`src/rtl/vc_gp_fifo_pkg.sv`:
```
// rtl/vc_gp_fifo_pkg.sv - shared helpers, occupancy type macro and elaboration checks for the VC FIFO
`ifndef GP_FIFO_PKG_MACROS
`define GP_FIFO_PKG_MACROS
`define GP_FIFO_OCC_T(slots) logic [$clog2(slots):0]
`define GP_FIFO_ELAB_ASSERT(name, cond, msg) if (!(cond)) begin : name $error(msg); end
`endif

package gp_fifo_pkg;

  function automatic int clog2_min1(input int n);
    return (n <= 1) ? 1 : $clog2(n);
  endfunction

  function automatic int occ_width(input int slots);
    return $clog2(slots) + 1;
  endfunction

  function automatic bit is_pow2(input int n);
    return (n > 0) && ((n & (n - 1)) == 0);
  endfunction

endpackage

```
`src/rtl/vc_gp_fifo_if.sv`:
```
// rtl/vc_gp_fifo_if.sv - shared write/read/flag bundle between a client and the VC FIFO
interface vc_gp_fifo_if #(
  parameter int VC_NUM = 2,
  parameter int WIDTH  = 8,
  parameter int VC_W   = 1,
  parameter int OCC_W  = 3
);
  logic                    wr_en_i;
  logic [VC_W-1:0]         wr_vc_i;
  logic [WIDTH-1:0]        wr_data_i;
  logic                    rd_en_i;
  logic [VC_W-1:0]         rd_vc_i;
  logic [WIDTH-1:0]        rd_data_o;
  logic [VC_NUM-1:0]       wr_full_o;
  logic [VC_NUM-1:0]       wr_afull_o;
  logic [VC_NUM-1:0]       rd_empty_o;
  logic [VC_NUM*OCC_W-1:0] occ_o;
  logic                    err_clr_i;
  logic [VC_NUM-1:0]       err_ovf_o;
  logic [VC_NUM-1:0]       err_udf_o;

  modport master (
    output wr_en_i, wr_vc_i, wr_data_i, rd_en_i, rd_vc_i, err_clr_i,
    input  rd_data_o, wr_full_o, wr_afull_o, rd_empty_o, occ_o, err_ovf_o, err_udf_o
  );

  modport slave (
    input  wr_en_i, wr_vc_i, wr_data_i, rd_en_i, rd_vc_i, err_clr_i,
    output rd_data_o, wr_full_o, wr_afull_o, rd_empty_o, occ_o, err_ovf_o, err_udf_o
  );
endinterface

```
`src/rtl/vc_gp_fifo_ch.sv`:
```
// rtl/vc_gp_fifo_ch.sv - one virtual-channel queue: wrap-bit pointers, storage, flags, occupancy
module sync_gp_fifo_ch
  import gp_fifo_pkg::*;
#(
  parameter int SLOTS    = 4,
  parameter int WIDTH    = 8,
  parameter int AFULL_TH = SLOTS - 1
) (
  input  logic                 clk,
  input  logic                 arst_n,
  input  logic                 push,
  input  logic [WIDTH-1:0]     push_data,
  input  logic                 pop,
  output logic [WIDTH-1:0]     head_data,
  output logic                 full,
  output logic                 afull,
  output logic                 empty,
  output `GP_FIFO_OCC_T(SLOTS) occ
);
  localparam int IDX_W = $clog2(SLOTS);
  localparam int OCC_W = occ_width(SLOTS);

  `GP_FIFO_OCC_T(SLOTS) wr_ptr;
  `GP_FIFO_OCC_T(SLOTS) rd_ptr;
  logic [WIDTH-1:0]     mem [SLOTS];

  always_ff @(posedge clk or negedge arst_n) begin
    if (!arst_n) begin
      wr_ptr <= '0;
      rd_ptr <= '0;
    end else begin
      if (push) wr_ptr <= wr_ptr + OCC_W'(1);
      if (pop)  rd_ptr <= rd_ptr + OCC_W'(1);
    end
  end

  // Storage is deliberately left unreset; pointers alone define validity.
  always_ff @(posedge clk) begin
    if (push) mem[wr_ptr[IDX_W-1:0]] <= push_data;
  end

  assign head_data = mem[rd_ptr[IDX_W-1:0]];
  assign empty     = (wr_ptr == rd_ptr);
  assign full      = (wr_ptr[IDX_W] != rd_ptr[IDX_W]) &&
                     (wr_ptr[IDX_W-1:0] == rd_ptr[IDX_W-1:0]);
  assign occ       = wr_ptr - rd_ptr;
  assign afull     = (occ >= OCC_W'(AFULL_TH));
endmodule

```
`src/rtl/vc_gp_fifo.sv`:
```
// rtl/vc_gp_fifo.sv - single-clock multi-VC FIFO: channel steering, pass-through on full, read mux, sticky errors
module vc_gp_fifo
  import gp_fifo_pkg::*;
#(
  parameter int VC_NUM   = 2,
  parameter int SLOTS    = 4,
  parameter int WIDTH    = 8,
  parameter int AFULL_TH = SLOTS - 1
) (
  input logic         clk,
  input logic         arst_n,
  vc_gp_fifo_if.slave bus
);
  localparam int VC_W  = clog2_min1(VC_NUM);
  localparam int OCC_W = occ_width(SLOTS);

  `GP_FIFO_ELAB_ASSERT(g_chk_slots, is_pow2(SLOTS) && (SLOTS >= 2), "SLOTS must be a power of 2 and >= 2")
  `GP_FIFO_ELAB_ASSERT(g_chk_vc, VC_NUM >= 1, "VC_NUM must be >= 1")
  `GP_FIFO_ELAB_ASSERT(g_chk_afull, (AFULL_TH >= 1) && (AFULL_TH <= SLOTS), "AFULL_TH must be in 1..SLOTS")

  logic [VC_NUM-1:0] push;
  logic [VC_NUM-1:0] pop;
  logic [VC_NUM-1:0] wr_hit;
  logic [VC_NUM-1:0] rd_hit;
  logic [VC_NUM-1:0] full;
  logic [VC_NUM-1:0] afull;
  logic [VC_NUM-1:0] empty;
  logic [VC_NUM-1:0] ovf_set;
  logic [VC_NUM-1:0] udf_set;
  logic [VC_NUM-1:0] err_ovf;
  logic [VC_NUM-1:0] err_udf;
  logic [WIDTH-1:0]  head [VC_NUM];

  // Out-of-range channel indices match no lane, so they are silently ignored.
  for (genvar v = 0; v < VC_NUM; v++) begin : g_ch
    assign wr_hit[v]  = bus.wr_en_i && (bus.wr_vc_i == VC_W'(v));
    assign rd_hit[v]  = bus.rd_en_i && (bus.rd_vc_i == VC_W'(v));
    assign pop[v]     = rd_hit[v] && !empty[v];
    assign push[v]    = wr_hit[v] && (!full[v] || pop[v]);
    assign ovf_set[v] = wr_hit[v] && full[v] && !pop[v];
    assign udf_set[v] = rd_hit[v] && empty[v];

    sync_gp_fifo_ch #(
      .SLOTS    (SLOTS),
      .WIDTH    (WIDTH),
      .AFULL_TH (AFULL_TH)
    ) u_ch (
      .clk       (clk),
      .arst_n    (arst_n),
      .push      (push[v]),
      .push_data (bus.wr_data_i),
      .pop       (pop[v]),
      .head_data (head[v]),
      .full      (full[v]),
      .afull     (afull[v]),
      .empty     (empty[v]),
      .occ       (bus.occ_o[v*OCC_W +: OCC_W])
    );
  end

  always_comb begin
    bus.rd_data_o = '0;
    for (int v = 0; v < VC_NUM; v++) begin
      if (bus.rd_vc_i == VC_W'(v)) bus.rd_data_o = head[v];
    end
  end

  // A new error event outranks a clear arriving in the same cycle.
  always_ff @(posedge clk or negedge arst_n) begin
    if (!arst_n) begin
      err_ovf <= '0;
      err_udf <= '0;
    end else begin
      err_ovf <= (err_ovf & ~{VC_NUM{bus.err_clr_i}}) | ovf_set;
      err_udf <= (err_udf & ~{VC_NUM{bus.err_clr_i}}) | udf_set;
    end
  end

  assign bus.wr_full_o  = full;
  assign bus.wr_afull_o = afull;
  assign bus.rd_empty_o = empty;
  assign bus.err_ovf_o  = err_ovf;
  assign bus.err_udf_o  = err_udf;
endmodule
```
`src/flat_wrapper.sv`:
```
// flat-port wrapper written by rule: the top's interface ports become plain ports
module vc_gp_fifo_flat import gp_fifo_pkg::*;
#(
  parameter int VC_NUM   = 2,
  parameter int SLOTS    = 4,
  parameter int WIDTH    = 8,
  parameter int AFULL_TH = SLOTS - 1
)
  (clk, arst_n, bus_wr_en_i, bus_wr_vc_i, bus_wr_data_i, bus_rd_en_i, bus_rd_vc_i, bus_err_clr_i, bus_rd_data_o, bus_wr_full_o, bus_wr_afull_o, bus_rd_empty_o, bus_occ_o, bus_err_ovf_o, bus_err_udf_o);
  vc_gp_fifo_if #(.VC_NUM(VC_NUM), .WIDTH(WIDTH)) bus_i ();
  input logic clk;
  input logic arst_n;
  input wire logic [$bits(bus_i.wr_en_i)-1:0] bus_wr_en_i;
  input wire logic [$bits(bus_i.wr_vc_i)-1:0] bus_wr_vc_i;
  input wire logic [$bits(bus_i.wr_data_i)-1:0] bus_wr_data_i;
  input wire logic [$bits(bus_i.rd_en_i)-1:0] bus_rd_en_i;
  input wire logic [$bits(bus_i.rd_vc_i)-1:0] bus_rd_vc_i;
  input wire logic [$bits(bus_i.err_clr_i)-1:0] bus_err_clr_i;
  output wire logic [$bits(bus_i.rd_data_o)-1:0] bus_rd_data_o;
  output wire logic [$bits(bus_i.wr_full_o)-1:0] bus_wr_full_o;
  output wire logic [$bits(bus_i.wr_afull_o)-1:0] bus_wr_afull_o;
  output wire logic [$bits(bus_i.rd_empty_o)-1:0] bus_rd_empty_o;
  output wire logic [$bits(bus_i.occ_o)-1:0] bus_occ_o;
  output wire logic [$bits(bus_i.err_ovf_o)-1:0] bus_err_ovf_o;
  output wire logic [$bits(bus_i.err_udf_o)-1:0] bus_err_udf_o;
  assign bus_i.wr_en_i = bus_wr_en_i;
  assign bus_i.wr_vc_i = bus_wr_vc_i;
  assign bus_i.wr_data_i = bus_wr_data_i;
  assign bus_i.rd_en_i = bus_rd_en_i;
  assign bus_i.rd_vc_i = bus_rd_vc_i;
  assign bus_i.err_clr_i = bus_err_clr_i;
  assign bus_rd_data_o = bus_i.rd_data_o;
  assign bus_wr_full_o = bus_i.wr_full_o;
  assign bus_wr_afull_o = bus_i.wr_afull_o;
  assign bus_rd_empty_o = bus_i.rd_empty_o;
  assign bus_occ_o = bus_i.occ_o;
  assign bus_err_ovf_o = bus_i.err_ovf_o;
  assign bus_err_udf_o = bus_i.err_udf_o;
  vc_gp_fifo #(.VC_NUM(VC_NUM), .SLOTS(SLOTS), .WIDTH(WIDTH), .AFULL_TH(AFULL_TH)) u_core (.clk(clk), .arst_n(arst_n), .bus(bus_i));
endmodule
```
`config.mk`:
```
export PLATFORM = ihp-sg13g2
export DESIGN_NAME = vc_gp_fifo_flat
export DESIGN_NICKNAME = d
export VERILOG_FILES = /design/src/rtl/vc_gp_fifo_pkg.sv /design/src/rtl/vc_gp_fifo_if.sv /design/src/rtl/vc_gp_fifo_ch.sv /design/src/rtl/vc_gp_fifo.sv /design/src/flat_wrapper.sv
export SDC_FILE = /design/constraint.sdc
export NUM_CORES = 1
export LEC_CHECK = 0
export ABC_AREA = 1
export BUFFER_PORTS_ARGS = -buffer_cell sg13g2_buf_2
export CAP_MARGIN = 20
export CORE_ASPECT_RATIO = 1.1
export CORE_MARGIN = 20
export CORE_UTILIZATION = 55
export CTS_CLUSTER_SIZE = 6
export DETAILED_ROUTE_END_ITERATION = 10
export PLACE_DENSITY = 0.75
export SLEW_MARGIN = 15
export SYNTH_ARGS = -nofsm -noshare
export SYNTH_HDL_FRONTEND = slang
export SYNTH_SLANG_ARGS = --single-unit
```
`constraint.sdc`:
```
create_clock -name clk -period 1.2 [get_ports clk]
set_input_delay 0.24 -clock clk [delete_from_list [all_inputs] [get_ports clk]]
set_output_delay 0.24 -clock clk [all_outputs]
set_load 0.1 [all_outputs]
```
# After elaboration in Yosys (flattened, before gate mapping)

Memory sizes are Yosys's and may differ from the RTL's.
Cells that the tools add are included.
W data, S select, Z words.

Register bits after elaboration: 16
Memory bits (writable): 64
Bits of input ports: 15
Output and inout port bits: 24
Memories kept: 2

Memories:

| name                    | depth | width | rd ports | clocked after Yosys merged registers in | wr ports | line                | RTL |
|---|---|---|---|---|---|---|---|
| u_core.g_ch[0].u_ch.mem | 4     | 8     | 1        | 0                                       | 1        | vc_gp_fifo_ch.sv:25 | `logic [WIDTH-1:0] mem [SLOTS];` |
| u_core.g_ch[1].u_ch.mem | 4     | 8     | 1        | 0                                       | 1        | vc_gp_fifo_ch.sv:25 |  |

$add $sub $neg: 6
Order comparisons: 2
Equality and inequality tests: 6
Multiplexer cells: 5
Bitwise logic cells: 7
Reductions and logical operators: 24

Operators by type and width:

| operator              | count |
|---|---|
| $logic_and A1 B1 Y1   | 16 |
| $add A3 B1 Y3 const B | 4 |
| $mux W8               | 1 |
| $eq A3 B3 Y1          | 2 |
| $ge A3 B2 Y1 const B  | 2 |
| $logic_not A1 Y1      | 6 |
| $sub A3 B3 Y3         | 2 |
| $and A2 B2 Y2         | 2 |
| $eq A2 B2 Y1          | 2 |
| $mux W1               | 4 |
| $or A2 B2 Y2          | 2 |
| $logic_or A1 B1 Y1    | 2 |
| $ne A1 B1 Y1          | 2 |
| $not A1 Y1            | 2 |
| $not A2 Y2            | 1 |

# Depth between registers and ports, before layout

Word-level depth: 7
Gate-level depth with buffers: 9
Mapped depth without buffers: 7

# By module

From an unflattened synthesis, not the netlist that was laid out.

Cell total of the unflattened synthesis: 421
Area total of the unflattened synthesis: 7,061.0 um2

Modules (own cells, without submodules):

| module          | times used | cells each | area an instance (um2) | seq. area each (um2) |
|---|---|---|---|---|
| sync_gp_fifo_ch | 2          | 191        | 3,234.8                | 1,861.6 |
| vc_gp_fifo      | 1          | 39         | 591.5                  | 196.0 |

# Worst setup path before layout

Ideal clock, no wire load.

Path type: register to output
From: register u_core.g_ch[1].u_ch.rd_ptr[1] (netlist name)
To: output bus_wr_afull_o[1]
Data arrival time: 1,716 ps
Data required time: 960 ps
Setup slack: -756 ps
Cell stages (with the launch flop): 7
Buffers on the path: 2
Path through: dfrbpq_1 buf_16 xor2_1 xor2_1 nand2_1 nand2_1 buf_1

Cells in the longest elaborated chain, start to end: 2

RTL lines:

| item                     | line                | RTL |
|---|---|---|
| start: declaration       | vc_gp_fifo_ch.sv:24 | `` `GP_FIFO_OCC_T(SLOTS) rd_ptr; `` |
| start signal: assignment | vc_gp_fifo_ch.sv:33 | `if (pop) rd_ptr <= rd_ptr + OCC_W'(1);` |
| $sub A3 B3 Y3            | vc_gp_fifo_ch.sv:46 | `assign occ = wr_ptr - rd_ptr;` |
| named net bus_occ_o[4]   | flat_wrapper.sv:23  | `output wire logic [$bits(bus_i.occ_o)-1:0] bus_occ_o;` |
| $ge A3 B2 Y1             | vc_gp_fifo_ch.sv:47 | `assign afull = (occ >= OCC_W'(AFULL_TH));` |
| end: declaration         | flat_wrapper.sv:21  | `output wire logic [$bits(bus_i.wr_afull_o)-1:0] bus_wr_afull_o;` |

The timed path passes the listed nets, and every way through them passes these cells.

# Worst setup path in the final report

From: register u_core.g_ch[1].u_ch.rd_ptr[1] (netlist name)
To: output bus_wr_afull_o[1]

Cells in the longest elaborated chain, start to end: 2

RTL lines:

| item          | line |
|---|---|
| $sub A3 B3 Y3 | vc_gp_fifo_ch.sv:46 |
| $ge A3 B2 Y1  | vc_gp_fifo_ch.sv:47 |

No other way between the ends.

==> impl_metrics.yaml <==
cts:
  clock_latency_ns: 0.34
  clkTransAtPathRegs_ns: 0.03
  numCtsBuffers: 17
  tritoncts: "done"
  clock-sinks: 80
  clockBufferDepth: 2
  cts.htree.levels: 4
  cts_root_buffer: "buf_4"
  cts_hold_buf: 0
critical_path:
  r2r_slack_ns: -0.15
  rr_worst_depth: 11
  end_kind: "output pin"
  worstReg2RegEnd: "u_core.g_ch[1].u_ch.mem[2][4]"
  crit_start: "u_core.g_ch[1].u_ch.rd_ptr[1]"
  cp.arrival_ns: 1.27
  cp-endpoint: "bus_wr_afull_o[1]"
  crit_type: "flip-flop to output pin"
  crit_required_ns: 0.96
  cp_max_fo: 5
  timing.rr.start: "u_core.g_ch[1].u_ch.rd_ptr[1]"
  startpoint_type: "flip-flop"
sta:
  final.period_utilization: 1.26
  drv_fanout: 1
  fin_skew_ns: 0.00461
  max_freq_mhz: 663
  tightestPinTransition_ns: 0.234
  rsz0062_at_grt: "yes"
  setup_viol: 80
  min_period_ns: 1.51
  slew_violations: 0
  finalHoldViolCount: 0
  setup_slack_ns: -0.308
  max-slew-margin-rel: 0.907
  finalSetupTns_ns: -7.99
finish:
  utilization: 0.772
  area_delta_synth_final_pct: 33.5
  diodes: 0
  fin_cells: 716
  seq_area_mm2: 0.00393
  multiInputGateArea_mm2: 0.00381
  nFillCells: 576
  layout.nets: 719
  drive_gt1_frac: 0.390
floorplan:
  tapCellCount: 0
  rows: 33
  die_y_um: 171
  coreArea_mm2: 0.0147
  fp.dieW_um: 159
  initial_utilization: 0.578
  pin_count: 39
  die_area_mm2: 0.0271
logic_synthesis:
  avgSynthCellArea_um2: 16.4
  ys_seq_area_frac: 0.460
  synth_ff_type: "dfrbpq_1"
  synthCells: 521
  ys_ff_latch: 80
  synth.distinct_cells: 29
  synth.cell_area_mm2: 0.00852
  synth_warnings: 1
placed_design:
  dp.cells: 658
  io_buffers: 38
  dp_worst_setup_slack_ns: -0.0863
  gp_congestion: 0.465
  hpwl_um: 12700
routing:
  viasPerCell: 6.06
  postRouteAntennaNets: 0
  drtIter0Drc: 282
  wire_per_inst_um: 25.3
  wirelength_um: 18100
  wl_metal2_um: 10600
  num_vias: 4341
  highest_layer: "Metal5"
  drc: 0
  first_pass_iters: 5
  wl_metal3_um: 6440
  dr_wl_metal4_um: 1020
global_route:
  grt_pass1_wl_um: 27000
  grt_usage: 0.0873
  grt_max_degree: 17
  antenna_found_initial: 0
  grt_pass1_vias: 4143
  grt_overflow: 0
status:
  status: "finished with violations"
  violations: "max-fanout violations, negative setup slack"
worst_hold_path:
  hp-class: "primary input to async pin"
run:
  cap_violations: 0
## stage by stage
stage	cell area [µm²]	hold slack, ns
2_1_floorplan	9250	0.264
3_3_place_gp	10100	0.274
3_5_place_dp	10100	0.276
4_1_cts	10900	0.0925
5_1_grt	11400	0.0781
6_report	11400	0.101
## sequential cells by signal, indices dropped and copies added, names as in the netlist
name and count:
u_core.g_ch.u_ch.wr_ptr 6, u_core.g_ch.u_ch.mem 64, u_core.bus.err_ovf_o 2, u_core.bus.err_udf_o 2
u_core.g_ch.u_ch.rd_ptr 6
## cell families (layout without fill, tap and decap cells)
group	Yosys count	in the layout	synth area share
AO/OA/AOI/OAI	52	52	0.0641
XOR/XNOR	18	18	0.0307
buffers and inverters	81	213	0.117
flip-flops	80	80	0.460
multiplexers	1	1	0.00213
other	1	64	0.000852
AND/OR/NAND/NOR	288	288	0.325
## final cells by class
cell class | count | share of cell area
flip-flops and latches | 80 | 0.346
multi-input cells | 359 | 0.335
repair buffers | 152 | 0.217
clock buffers | 31 | 0.0434
tie cells | 64 | 0.0408
inverters | 30 | 0.0182
## critical path, stage by stage (launching register included)
cell	delay (ns)
dfrbpq_2	0.23
xor2_1	0.18
nor2_1	0.08
a21oi_2	0.07
xnor2_1	0.15
nand2_2	0.11
buf_16	0.11
## per-layer routing
metal	vias up	track usage
Metal1	2121	-
Metal2	2035	0.253
Metal3	183	0.114
Metal4	2	0.00155
Metal5	-	0
## worst min-delay path by stage
stage / from / to / slack [ns] / depth (start not counted)
global placement: u_core.g_ch[0].u_ch.mem[1][4] / u_core.g_ch[0].u_ch.mem[1][4] / 0.27 / 2
finish: arst_n / u_core.g_ch[1].u_ch.rd_ptr[2] / 0.10 / 1
CTS: arst_n / u_core.g_ch[1].u_ch.rd_ptr[2] / 0.09 / 1
global route: arst_n / u_core.g_ch[1].u_ch.rd_ptr[2] / 0.08 / 1
detailed placement: u_core.g_ch[1].u_ch.mem[0][2] / u_core.g_ch[1].u_ch.mem[0][2] / 0.28 / 2
floorplan: u_core.g_ch[1].u_ch.rd_ptr[2] / u_core.g_ch[1].u_ch.rd_ptr[2] / 0.26 / 1
## cells in the final DEF, fill, tap and decap left out, types with 11 or more instances in the layout
master and instances:
dfrbpq_1 74, buf_8 41, inv_1 18, nor2_2 14, nor2b_1 11, nand2_1 44, nand2_2 118, buf_2 42
nand3_1 11, xor2_1 11, tiehi 64, nor2_1 11, buf_1 71, nand4_1 64, o21ai_1 17, buf_16 22
## Yosys cell counts, drive strengths merged, types with 9 or more instances
library cell,count,area [µm²]
nand2,162,1530
dfrbpq,80,3920
nand4,64,697
buf,50,820
inv,30,165
nor2,25,196
a21oi,17,154
o21ai,17,154
nor2b,12,109
nand3,11,99.8
xor2,11,160
a221oi,9,131
## what timing repair did
action,in CTS,in global routing
pin swaps,19,34
resized for setup,45,57
setup buffers,18,19
setup endpoints to repair,56,87
Power is not shown: default switching activity piles up to over one toggle a cycle in this logic, so the estimate is an artifact.
